$ cat src/rtl/pe_col_drain_if.sv
// Capture/stream bundle for the column drain: accumulator capture input plus the
// valid/ready result stream toward writeback.
interface pe_col_drain_if #(
    parameter int unsigned ACC_BW = 32,
    parameter int unsigned MUL_BW = 16
);
    logic [ACC_BW-1:0] o_i;
    logic              o_vld;
    logic [MUL_BW-1:0] dout;
    logic              dout_vld;
    logic              dout_rdy;

    // Environment side: drives the accumulator feed and the consumer ready.
    modport master (
        output o_i,
        output o_vld,
        output dout_rdy,
        input  dout,
        input  dout_vld
    );

    // Drain stage side.
    modport slave (
        input  o_i,
        input  o_vld,
        input  dout_rdy,
        output dout,
        output dout_vld
    );
endinterface

$ cat src/rtl/pe_col_drain.sv
// Column drain: captures accumulator results, rescales with saturation, buffers them in a
// show-ahead FIFO and reports frame completion once the programmed count has drained.
module pe_col_drain #(
    parameter int unsigned FRA_BW = 8,
    parameter int unsigned MUL_BW = 16,
    parameter int unsigned ACC_BW = 32,
    parameter int unsigned DEPTH  = 4,
    parameter int unsigned LEN_BW = 16
) (
    input  logic              clk,
    input  logic              rst_n,
    input  logic              start,
    input  logic [LEN_BW-1:0] cfg_len,
    pe_col_drain_if.slave     bus,
    output logic              busy,
    output logic              done,
    output logic              sat_flag,
    output logic              ovf_flag
);

    localparam int unsigned IDX_BW = $clog2(DEPTH);
    localparam int unsigned PTR_BW = IDX_BW + 1;

    typedef enum logic [1:0] {
        StIdle,
        StCapt,
        StDrain
    } state_e;

    state_e            state_q, state_d;
    logic [LEN_BW-1:0] len_q, len_d;
    logic [LEN_BW-1:0] cnt_q, cnt_d;
    logic [LEN_BW-1:0] cnt_inc;
    logic              sat_q, sat_d;
    logic              ovf_q, ovf_d;

    logic [MUL_BW-1:0] mem_q [DEPTH];
    logic [PTR_BW-1:0] wr_q, rd_q;
    logic [PTR_BW-1:0] fill;
    logic              full, empty;
    logic              capt, push, pop;

    // ------------------------------------------------------------------
    // Rescale: drop FRA_BW fractional bits, saturate into MUL_BW signed.
    // ------------------------------------------------------------------
    logic signed [ACC_BW-1:0]   shifted;
    logic [ACC_BW-MUL_BW:0]     hi_bits;
    logic                       in_range;
    logic                       sat;
    logic [MUL_BW-1:0]          scaled;

    assign shifted  = $signed(bus.o_i) >>> FRA_BW;
    // Value fits when every bit above the MUL_BW sign bit matches it.
    assign hi_bits  = shifted[ACC_BW-1:MUL_BW-1];
    assign in_range = (&hi_bits) | ~(|hi_bits);
    assign sat      = ~in_range;

    always_comb begin
        scaled = shifted[MUL_BW-1:0];
        if (!in_range) begin
            if (shifted[ACC_BW-1]) begin
                scaled = {1'b1, {(MUL_BW-1){1'b0}}};
            end else begin
                scaled = {1'b0, {(MUL_BW-1){1'b1}}};
            end
        end
    end

    // ------------------------------------------------------------------
    // FIFO: pointers carry one extra wrap bit so full and empty differ.
    // ------------------------------------------------------------------
    assign fill  = wr_q - rd_q;
    assign empty = (fill == '0);
    assign full  = (fill == PTR_BW'(DEPTH));

    assign pop  = bus.dout_vld & bus.dout_rdy;
    assign capt = (state_q == StCapt) & bus.o_vld;
    // When full, a same-cycle pop frees the head slot that the push reuses.
    assign push = capt & (~full | pop);

    assign bus.dout_vld = ~empty;
    assign bus.dout     = empty ? '0 : mem_q[rd_q[IDX_BW-1:0]];

    always_ff @(posedge clk or negedge rst_n) begin
        if (!rst_n) begin
            wr_q <= '0;
            rd_q <= '0;
            for (int i = 0; i < int'(DEPTH); i++) begin
                mem_q[i] <= '0;
            end
        end else begin
            if (push) begin
                mem_q[wr_q[IDX_BW-1:0]] <= scaled;
            end
            wr_q <= wr_q + {{(PTR_BW-1){1'b0}}, push};
            rd_q <= rd_q + {{(PTR_BW-1){1'b0}}, pop};
        end
    end

    // ------------------------------------------------------------------
    // Frame control
    // ------------------------------------------------------------------
    assign cnt_inc = cnt_q + LEN_BW'(1);

    always_comb begin
        state_d = state_q;
        len_d   = len_q;
        cnt_d   = cnt_q;
        sat_d   = sat_q | (capt & sat);
        ovf_d   = ovf_q | (capt & ~push);
        done    = 1'b0;

        unique case (state_q)
            StIdle: begin
                if (start) begin
                    len_d   = cfg_len;
                    cnt_d   = '0;
                    sat_d   = 1'b0;
                    ovf_d   = 1'b0;
                    state_d = (cfg_len == '0) ? StDrain : StCapt;
                end
            end
            StCapt: begin
                // Drops still count toward the frame length.
                if (bus.o_vld) begin
                    cnt_d = cnt_inc;
                    if (cnt_inc == len_q) begin
                        state_d = StDrain;
                    end
                end
            end
            StDrain: begin
                if (empty) begin
                    done    = 1'b1;
                    state_d = StIdle;
                end
            end
            default: state_d = StIdle;
        endcase
    end

    always_ff @(posedge clk or negedge rst_n) begin
        if (!rst_n) begin
            state_q <= StIdle;
            len_q   <= '0;
            cnt_q   <= '0;
            sat_q   <= 1'b0;
            ovf_q   <= 1'b0;
        end else begin
            state_q <= state_d;
            len_q   <= len_d;
            cnt_q   <= cnt_d;
            sat_q   <= sat_d;
            ovf_q   <= ovf_d;
        end
    end

    assign busy     = (state_q != StIdle);
    assign sat_flag = sat_q;
    assign ovf_flag = ovf_q;

endmodule
$ cat src/flat_wrapper.sv
// flat-port wrapper written by rule: the top's interface ports become plain ports
module pe_col_drain_flat 
#(
    parameter int unsigned FRA_BW = 8,
    parameter int unsigned MUL_BW = 16,
    parameter int unsigned ACC_BW = 32,
    parameter int unsigned DEPTH  = 4,
    parameter int unsigned LEN_BW = 16
)
  (clk, rst_n, start, cfg_len, busy, done, sat_flag, ovf_flag, bus_o_i, bus_o_vld, bus_dout_rdy, bus_dout, bus_dout_vld);
  pe_col_drain_if #(.ACC_BW(ACC_BW), .MUL_BW(MUL_BW)) bus_i ();
  input  logic clk;
  input  logic rst_n;
  input  logic start;
  input  logic [LEN_BW-1:0] cfg_len;
  output logic busy;
  output logic done;
  output logic sat_flag;
  output logic ovf_flag;
  input wire logic [$bits(bus_i.o_i)-1:0] bus_o_i;
  input wire logic [$bits(bus_i.o_vld)-1:0] bus_o_vld;
  input wire logic [$bits(bus_i.dout_rdy)-1:0] bus_dout_rdy;
  output wire logic [$bits(bus_i.dout)-1:0] bus_dout;
  output wire logic [$bits(bus_i.dout_vld)-1:0] bus_dout_vld;
  assign bus_i.o_i = bus_o_i;
  assign bus_i.o_vld = bus_o_vld;
  assign bus_i.dout_rdy = bus_dout_rdy;
  assign bus_dout = bus_i.dout;
  assign bus_dout_vld = bus_i.dout_vld;
  pe_col_drain #(.FRA_BW(FRA_BW), .MUL_BW(MUL_BW), .ACC_BW(ACC_BW), .DEPTH(DEPTH), .LEN_BW(LEN_BW)) u_core (.clk(clk), .rst_n(rst_n), .start(start), .cfg_len(cfg_len), .bus(bus_i), .busy(busy), .done(done), .sat_flag(sat_flag), .ovf_flag(ovf_flag));
endmodule
$ cat config.mk
export PLATFORM = asap7
export DESIGN_NAME = pe_col_drain_flat
export DESIGN_NICKNAME = d
export VERILOG_FILES = /design/src/rtl/pe_col_drain_if.sv /design/src/rtl/pe_col_drain.sv /design/src/flat_wrapper.sv
export SDC_FILE = /design/constraint.sdc
export NUM_CORES = 1
export LEC_CHECK = 0
export BUFFER_PORTS_ARGS = -buffer_cell BUFx2_ASAP7_75t_R
export CAP_MARGIN = 0
export CORE_MARGIN = 2
export CORE_UTILIZATION = 45
export CORNER = WC
export DETAILED_ROUTE_END_ITERATION = 8
export GPL_ROUTABILITY_DRIVEN = 0
export PLACE_DENSITY = 0.66
export SLEW_MARGIN = 25
export SYNTH_ARGS = -nofsm -noshare
export SYNTH_HDL_FRONTEND = slang
export SYNTH_SLANG_ARGS = --single-unit
$ cat constraint.sdc
# times in ps, capacitances in fF
create_clock -name clk -period 730 [get_ports clk]
set_clock_uncertainty 20 [all_clocks]
set_input_delay 73 -clock clk [delete_from_list [all_inputs] [get_ports clk]]
set_output_delay 73 -clock clk [all_outputs]
set_load 2 [all_outputs]
==> results of run 1 <==
-- stage by stage --
step                util [%]  power, mW  cells  worst slack (ps)  cell area (sq um)
floorplan                  -      0.615    728               137               93.2
finish                  54.6      0.770    921              82.5                105
detailed placement      51.6      0.691    867              99.0               99.1
global placement        51.3      0.679    862               104               98.5
CTS                     53.3      0.768    902              71.8                102
global route            54.6      0.802    921              43.6                105
-- area by class of cell --
cell class              instances  area, sq um  area share (%)
clock buffers                  12         1.40            1.34
clock inverters                 4        0.394           0.376
inverters                      57         2.49            2.38
multi-input cells             415         42.5            40.6
flip-flops and latches        106         40.2            38.4
well taps                     102         2.97            2.84
tie cells                     106         4.64            4.43
repair buffers                119         10.1            9.66
-- layer usage --
metal  GRT usage [%]  wire length (microns)  part of all wire, %  vias up
M1                 -                      -                    -     2370
M2              15.7                    722                   39     3499
M3              13.2                    899                   49      310
M4              1.56                    145                  7.8       59
M5              2.88                     82                  4.4        0
M6                 0                      0                    0        0
M7                 0                      0                    0        -
-- final timing paths --
check,to,startpoint,slack [ps],cells after the start
worst max-delay path,bus_dout[9],u_core.rd_q[1],82,5
worst min-delay path,u_core.len_q[11],cfg_len[11],8,3
worst max register to register,u_core.state_q[1],u_core.cnt_q[4],95,7
worst min register to register,u_core.cnt_q[13],u_core.cnt_q[13],77,1
max in group asynchronous,u_core.mem_q[49],rst_n,473,6
min in group asynchronous,u_core.mem_q[60],rst_n,20,4
-- critical path, cell delays in order, from the launching register on --
cell and delay (ps):
DFFASRHQNx1 100, BUFx2 76, INVx1 102, OA211x2 100
OA21x2 41, BUFx2 35
-- registers in the layout, summed over array words and instances (netlist names) --
name and flops:
u_core.state_q 2, u_core.mem_q 64, u_core.rd_q 3, u_core.ovf_flag 1, u_core.sat_flag 1, u_core.wr_q 3
u_core.len_q 16, u_core.cnt_q 16
-- cell usage after synthesis --
master,n
OR4x1,11
XNOR2x2,15
OAI21x1,11
OA21x2,92
XNOR2x1,2
AND5x1,1
AOI211x1,2
DFFASRHQNx1,106
AO21x1,43
TIEHIx1,1
AO32x1,4
OA222x2,1
NAND2x1,107
XOR2x2,8
AOI22x1,1
AND3x1,10
NOR2x1,30
OR2x2,8
AOI21x1,3
OA221x2,1
OR3x1,7
AO21x2,1
BUFx2,42
OA211x2,32
INVx1,57
AO22x1,1
AND2x2,3
NOR3x1,1
OR5x1,5
AND4x1,7
BUFx6f,2
NAND3x1,3
OAI22x1,5
-- cell usage in the layout, fill, tap and decap left out, types with 10 or more instances in the layout --
cell type    Yosys  final
NOR2x1          30     30
OR4x1           11     11
OAI21x1         11     11
XNOR2x2         15     15
OA21x2          92     92
TIEHIx1          1    106
NAND2x1        107    107
AND3x1          10     10
BUFx2           42    102
BUFx4            0     10
OA211x2         32     32
DFFASRHQNx1    106    106
INVx1           57     57
AO21x1          43     43
-- timing repair --
item / in CTS / in global routing
hold endpoints to repair: 43 / 22
gates resized for setup: 0 / 0
hold buffers: 19 / 11
-- cell families (layout without fill, tap and decap cells) --
| kind of cell | Yosys count | count (layout) | synth area share [%] |
|---|---|---|---|
| compound gates | 197 | 197 | 23.5 |
| xor+xnor | 25 | 25 | 4.56 |
| buf+inv | 101 | 192 | 6.60 |
| flops | 106 | 106 | 45.4 |
| other cells | 1 | 106 | 0.0494 |
| simple gates | 193 | 193 | 19.9 |
-- where the power goes --
part	switching (mW)	internal, mW
logic	0.181	0.233
clock network	0.0463	0.0303
registers	0.0567	0.222
total	0.284	0.486
==> impl_metrics.csv, run 1 <==
group,metric,value,unit
outcome,outcome,"finished, final reports clean",
drt,drc,0,
logic_synthesis,synth_top_area_share,45.4,%
grt,grt_max_degree,66,
cells_and_area,diodes,0,
die,dieArea,325,sq um
die,num_io_pins,74,
clocking,cts_tree,"built",
cells_and_area,area_growth,18.2,%
timing,relSlewSlack,34.5,%
grt,overflow,0,
grt,grt.total_usage,6.80,%
worst_setup_path,path_max_fanout,18,
drt,vias,6238,
cells_and_area,fin_nets,867,
timing,tightestPinTransition,210,ps
timing,fmaxAchievable,1540,MHz
drt,wirelength,1850,microns
cells_and_area,layout-drive-gt1-share,36.1,%
logic_synthesis,synth-seq-area-share,45.4,%
logic_synthesis,synth.avg_cell_area,0.142,sq um
timing,setup_viol,0,
worst_setup_path,arrival,555,ps
timing,period_share,88.7,%
placed_design,dp_hpwl,1230,microns
logic_synthesis,synth_top_area_cell,"DFFASRHQNx1",
clocking,cts.path.max_buffers,2,
timing,min_period,648,ps
die,fp-row-count,51,
run,drv_cap,0,
worst_setup_path,crit_required,637,ps
drt,antenna_left,0,
drt,dr.pass1.iters,4,
drt,drtIter0Drc,168,
timing,hold_viol,0,
clocking,clk_latency,100,ps
clocking,clock-sinks,106,
die,start_util,46.2,%
die,die_y,18.0,microns
drt,routed_via_density,6.77,
timing,final.setup.tns,0,ps
grt,grt_pass1_vias,5867,
pwr,irDropWorstVdd,0.00242,V
logic_synthesis,synth_area,88.6,sq um
pwr,p_per_area,7360,nW/um^2
min_path,hp-class,"primary input to flip-flop",
clocking,numCtsBuffers,9,
logic_synthesis,ys_types,33,
logic_synthesis,yosys_warnings,1,
drt,wl_per_cell,2.01,microns
die,dieWidth,18.0,microns
placed_design,port_buffers,65,
worst_setup_path,cp-start-kind,"flip-flop",
pwr,power_leakage,954,nW
clocking,cts_setup_buffers,0,
timing,whs,7.51,ps
cells_and_area,fill_cells,994,
die,core_area,192,sq um
logic_synthesis,syn_inst,623,
clocking,cts.clk_slew.worst_paths,45,ps
logic_synthesis,ys_top_cells_by_area,"DFFASRHQNx1, OA21x2, NAND2x1, AO21x1, OA211x2",
clocking,cts_root_buf,"BUFx4",
grt,grt_pass1_wl,2920,microns
timing,slew_viol_final,0,
logic_synthesis,yosys_register_bits,106,
worst_setup_path,cp-end-kind,"output port",
clocking,cts_htree_levels,3,
timing,rsz0062_at_grt,"false",
worst_setup_path,crit_type,"flip-flop to output port",
Note: power is estimated with default switching activity, not from simulation.
==> inputs of run 2 (changes only) <==
- CORE_UTILIZATION: 45 -> 55
- PLACE_DENSITY: 0.66 -> 0.77
==> run 2 against run 1 <==
Cell count is 3.0% lower; clock power is 12% lower; maximum frequency is 0.41% higher; final area is 2.5% lower; utilization is 10 points higher; die area is 14% lower; register-to-register slack worse by 10 ps; highest routed layer unchanged; sequential cell count stayed put; sequential power hardly changed.
==> impl_metrics.csv, run 2 (synthesis gave the netlist of run 1 again) <==
group,metric,value,unit
clocking,cts_tree,"built",
worst_setup_path,crit_required,779,ps
drt,wirelength,1760,microns
worst_setup_path,cp-end-kind,"flip-flop",
worst_setup_path,rrSetupSlack,85,ps
clocking,cts_htree_levels,3,
drt,vias,6270,
drt,dr.pass1.iters,4,
cells_and_area,final_cell_mix,"NAND2x1, DFFASRHQNx1, TIEHIx1",
timing,tightestPinTransition,225,ps
timing,fin_ws,85.1,ps
drt,antenna_left,0,
grt,grt_max_degree,66,
cells_and_area,reg_top3,"u_core.mem_q (64), u_core.cnt_q (16), u_core.len_q (16)",
clocking,postCtsResizedCells,0,
die,start_util,56.4,%
cells_and_area,final_common_cell,"NAND2x1",
grt,overflow,0,
die,num_io_pins,74,
drt,drtIter0Drc,158,
drt,drc,0,
die,fp-row-count,46,
cells_and_area,area_growth,15.3,%
timing,relSlewSlack,29.8,%
worst_setup_path,cp-start-kind,"flip-flop",
timing,rsz0062_at_grt,"false",
min_path,hp-class,"primary input to async pin",
pwr,power_leakage,908,nW
placed_design,dpl_cell_area,98.5,sq um
timing,min_period,645,ps
cells_and_area,layout-drive-gt1-share,34.7,%
cells_and_area,largest_register_ffs,64,
timing,setup_viol,0,
clocking,cts_root_buf,"BUFx4",
grt,grt_pass1_vias,5866,
run,drv_cap,0,
timing,slew_viol_final,0,
grt,grt_pass1_wl,2870,microns
die,dieWidth,16.7,microns
placed_design,dp_hpwl,1220,microns
worst_setup_path,crit_type,"flip-flop to flip-flop",
die,die_y,16.7,microns
clocking,numCtsBuffers,9,
pwr,irDropWorstVdd,0.00237,V
worst_setup_path,path_max_fanout,11,
timing,period_share,88.3,%
placed_design,port_buffers,65,
pwr,p_per_area,7390,nW/um^2
timing,fmaxAchievable,1550,MHz
die,dieArea,279,sq um
timing,hold_viol,0,
cells_and_area,fin_area,102,sq um
clocking,cts.path.max_buffers,2,
grt,grt.total_usage,7.66,%
drt,routed_via_density,7.02,
placed_design,place_worst_setup_slack,95.9,ps
worst_setup_path,arrival,694,ps
cells_and_area,fin_nets,850,
drt,wl_per_cell,1.97,microns
cells_and_area,regMostFlops,"u_core.mem_q",
clocking,cts.clk_slew.worst_paths,45,ps
cells_and_area,diodes,0,
outcome,outcome,"finished, final reports clean",
clocking,clk_latency,96,ps
timing,final.setup.tns,0,ps
clocking,clock-sinks,106,
die,core_area,157,sq um
-- run 2: worst max-delay path, cell delays in order (launching register included) --
cell         delay, ps
DFFASRHQNx1        131
OR5x1              131
OR5x1               97
OR2x2               56
NAND3x1             33
AND4x1              49
AND4x1              60
AO21x2              37
-- run 2: worst paths after layout --
check	startpoint	end	cells past startpoint
max	u_core.cnt_q[4]	u_core.state_q[1]	7
min	rst_n	u_core.mem_q[39]	2
max reg2reg	u_core.cnt_q[4]	u_core.state_q[1]	7
min reg2reg	u_core.cnt_q[13]	u_core.cnt_q[13]	1
max in group asynchronous	rst_n	u_core.cnt_q[3]	3
min in group clk	cfg_len[10]	u_core.len_q[10]	3
-- run 2: stage by stage --
stage / total power, mW / util, % / instances / hold slack, ps
6_report: 0.755 / 65.1 / 893 / 7.25
2_1_floorplan: 0.615 / - / 728 / 24.8
5_1_grt: 0.785 / 65.1 / 893 / 2.43
3_5_place_dp: 0.687 / 62.8 / 855 / 75.7
3_3_place_gp: 0.676 / 62.5 / 851 / 74.0
4_1_cts: 0.754 / 64.6 / 889 / 5.63
-- run 2: final cells by class --
type	count	area [sq um]
Clock buffer	11	1.17
Clock inverter	4	0.335
Fill cell	825	54.8
Inverter	57	2.49
Multi-Input combinational cell	415	42.5
Sequential cell	106	40.2
Tap cell	92	2.68
Tie cell	106	4.64
Timing Repair Buffer	102	8.11
-- run 2: what timing repair did --
| item | 4_1_cts | 5_1_grt |
|---|---|---|
| setup buffers | 0 | 0 |
| hold buffers | 19 | 0 |
| endpoints found under the hold margin | 73 | 0 |
-- run 2: metal layers --
metal	global-route usage, %	routed length [microns]	up-vias
M7	0	0	-
M6	0	0	0
M5	2.47	63	0
M4	1.81	184	63
M3	15.4	874	400
M2	17.6	635	3474
M1	-	-	2333
-- run 2: where the power goes --
group          internal, mW  switching (mW)  total (mW)
Combinational         0.229           0.180       0.409
Clock                0.0242          0.0430      0.0672
Sequential            0.222          0.0565       0.279
==> inputs of run 3 (changes only) <==
- CORE_UTILIZATION: 55 -> 54
- PLACE_DENSITY: 0.77 -> 0.79
- clock period: 730 -> 560 ps (I/O delays scaled with it)
==> run 3 against run 2 <==
The flow now finishes with violations (negative setup slack); total power is 34% higher; non-clock buffer count up 55; critical path depth is the same; utilization up 2.8 points; sequential cell count stayed put; critical path type unchanged; critical endpoint unchanged; largest power group unchanged; highest routed layer unchanged.
==> impl_metrics.csv, run 3 (synthesis gave the netlist of run 1 again) <==
group,metric,value,unit
min_path,hold_depth,3,
drt,drc,0,
timing,fmaxAchievable,1760,MHz
pwr,power_frac_seq,35.0,%
pwr,pwr-share-comb,54.5,%
worst_setup_path,cp-end-kind,"flip-flop",
timing,setup_viol,1,
drt,wl_m3,934,microns
timing,hold_viol,0,
drt,wl_per_cell,1.94,microns
worst_setup_path,critical_path_cell_count,7,
pwr,power.switching_fraction,36.9,%
die,fp-row-count,46,
timing,relSlewSlack,38.7,%
timing,fin_ws,-8.59,ps
worst_setup_path,path_delay_family,"simple AND/OR/NAND/NOR gates",
pwr,p_sw,0.374,mW
worst_setup_path,crit_buf_inv,0,
grt,grt_pass1_vias,6203,
drt,drtIter0Drc,158,
grt,grt_max_degree,66,
die,dieArea,282,sq um
cells_and_area,area_growth,21.2,%
grt,overflow,0,
cells_and_area,largest_register_ffs,64,
worst_setup_path,cpMostUsedCell,"OR5x1",
pwr,irDropWorstVdd,0.00289,V
pwr,p_per_area,9440,nW/um^2
clocking,cts.clk_slew.worst_paths,49,ps
timing,min_period,569,ps
die,die_y,16.8,microns
clocking,cts_htree_levels,3,
pwr,p_int,0.639,mW
cells_and_area,layout-drive-gt1-share,39.2,%
drt,routed_via_density,6.90,
placed_design,dp_hpwl,1240,microns
outcome,outcome,"finished with violations",
min_path,hp-class,"primary input to flip-flop",
drt,wl_m2,635,microns
placed_design,dp_cells,881,
clocking,cts_tree,"built",
clocking,cts_root_buf,"BUFx4",
worst_setup_path,crit_required,613,ps
die,num_io_pins,74,
cells_and_area,final_cell_mix,"BUFx2, NAND2x1, DFFASRHQNx1, TIEHIx1, OA21x2",
worst_setup_path,arrival,621,ps
drt,dr_wl_m4,196,microns
drt,wirelength,1840,microns
cells_and_area,final_core_util,67.8,%
run,drv_cap,0,
clocking,cts.path.max_buffers,2,
pwr,power_leakage,994,nW
worst_setup_path,cp-start-kind,"flip-flop",
timing,tightestPinTransition,196,ps
pwr,clkPwrFrac,10.4,%
die,core_area,158,sq um
worst_setup_path,crit_type,"flip-flop to flip-flop",
clocking,numCtsBuffers,9,
drt,top_layer_used,"M5",
worst_setup_path,max_stage_delay,109,ps
worst_setup_path,path_max_fanout,8,
timing,rsz0062_at_grt,"true",
worst_setup_path,worstRegToRegCells,7,
cells_and_area,fin_nets,905,
timing,period_share,102,%
timing,final.setup.tns,-8.59,ps
cells_and_area,fin_area,107,sq um
timing,slew_viol_final,0,
clocking,clk_latency,100,ps
die,dieWidth,16.8,microns
grt,grt.total_usage,7.91,%
outcome,violations,"negative setup slack",
worst_setup_path,cp_cell_sequence,"OR5x1, OR5x1, AO32x1, XNOR2x2, AND4x1, AND4x2, AO21x2",
drt,antenna_left,0,
cells_and_area,final_common_cell,"BUFx2",
cells_and_area,stdcell_count,949,
die,start_util,56.0,%
placed_design,dpl_cell_area,101,sq um
cells_and_area,diodes,0,
cells_and_area,regMostFlops,"u_core.mem_q",
clocking,cts_setup_buffers,0,
drt,vias,6546,
placed_design,port_buffers,65,
worst_setup_path,cp_slowest_cell,"OR5x1",
drt,dr.pass1.iters,4,
cells_and_area,reg_top3,"u_core.mem_q (64), u_core.cnt_q (16), u_core.len_q (16)",
grt,grt_pass1_wl,2970,microns
clocking,clock-sinks,106,
[run 3: cell count changes in the layout (fill, tap and decap cells not counted), sizes merged]
cell     before  now
BUF         113  169
CKINVDC       0    1
INV          61   60
[run 3: area by class of cell]
| cell class | instances | area (sq um) |
|---|---|---|
| fill | 801 | 50.9 |
| multi-input combinational | 415 | 42.5 |
| sequential | 106 | 40.2 |
| timing repair buffer | 157 | 12.7 |
| tie | 106 | 4.64 |
| tap | 92 | 2.68 |
| inverter | 57 | 2.51 |
| clock buffer | 12 | 1.53 |
| clock inverter | 4 | 0.656 |
[run 3: power groups by stage]
stage / combinational (mW) / sequential [mW] / clock, mW
5_1_grt: 0.580 / 0.360 / 0.112
4_1_cts: 0.552 / 0.355 / 0.107
6_report: 0.553 / 0.355 / 0.106
2_1_floorplan: 0.445 / 0.357 / 0
3_3_place_gp: 0.535 / 0.357 / 0
3_5_place_dp: 0.543 / 0.360 / 0
[run 3: metal layers]
metal	vias to the layer above	track usage, %
M7	-	0
M1	2446	-
M3	433	16.2
M5	0	2.67
M2	3608	17.7
M4	59	1.87
M6	0	0
[run 3: path summary, 6_finish.rpt]
check	slack [ps]	endpoint	from
setup / recovery	-9	u_core.state_q[1]	u_core.cnt_q[2]
hold / removal	6	u_core.mem_q[21]	bus_o_i[13]
setup reg to reg	-9	u_core.state_q[1]	u_core.cnt_q[2]
hold reg to reg	82	u_core.mem_q[4]	u_core.mem_q[4]
max in group asynchronous	381	u_core.ovf_flag	rst_n
min in group asynchronous	9	u_core.cnt_q[15]	rst_n
[run 3: per-stage QoR]
stage | hold slack [ps] | worst slack, ps | total power [mW]
3_3_place_gp | 74.0 | 0.827 | 0.892
3_5_place_dp | 74.4 | -13.1 | 0.903
2_1_floorplan | 7.75 | -25.9 | 0.802
4_1_cts | 0.883 | -10.5 | 1.01
6_report | 5.95 | -8.59 | 1.01
5_1_grt | 0.138 | -16.8 | 1.05
[run 3: what timing repair did]
item / CTS / global route
pin swaps: 3 / 1
hold endpoints to repair: 92 / 31
endpoints found under the setup margin: 17 / 17
hold buffers: 41 / 9
resized for setup: 5 / 5
[run 3: worst min-delay path: stages]
cell    delay, ps
BUFx2          24
AO21x1         38
OA21x2         38
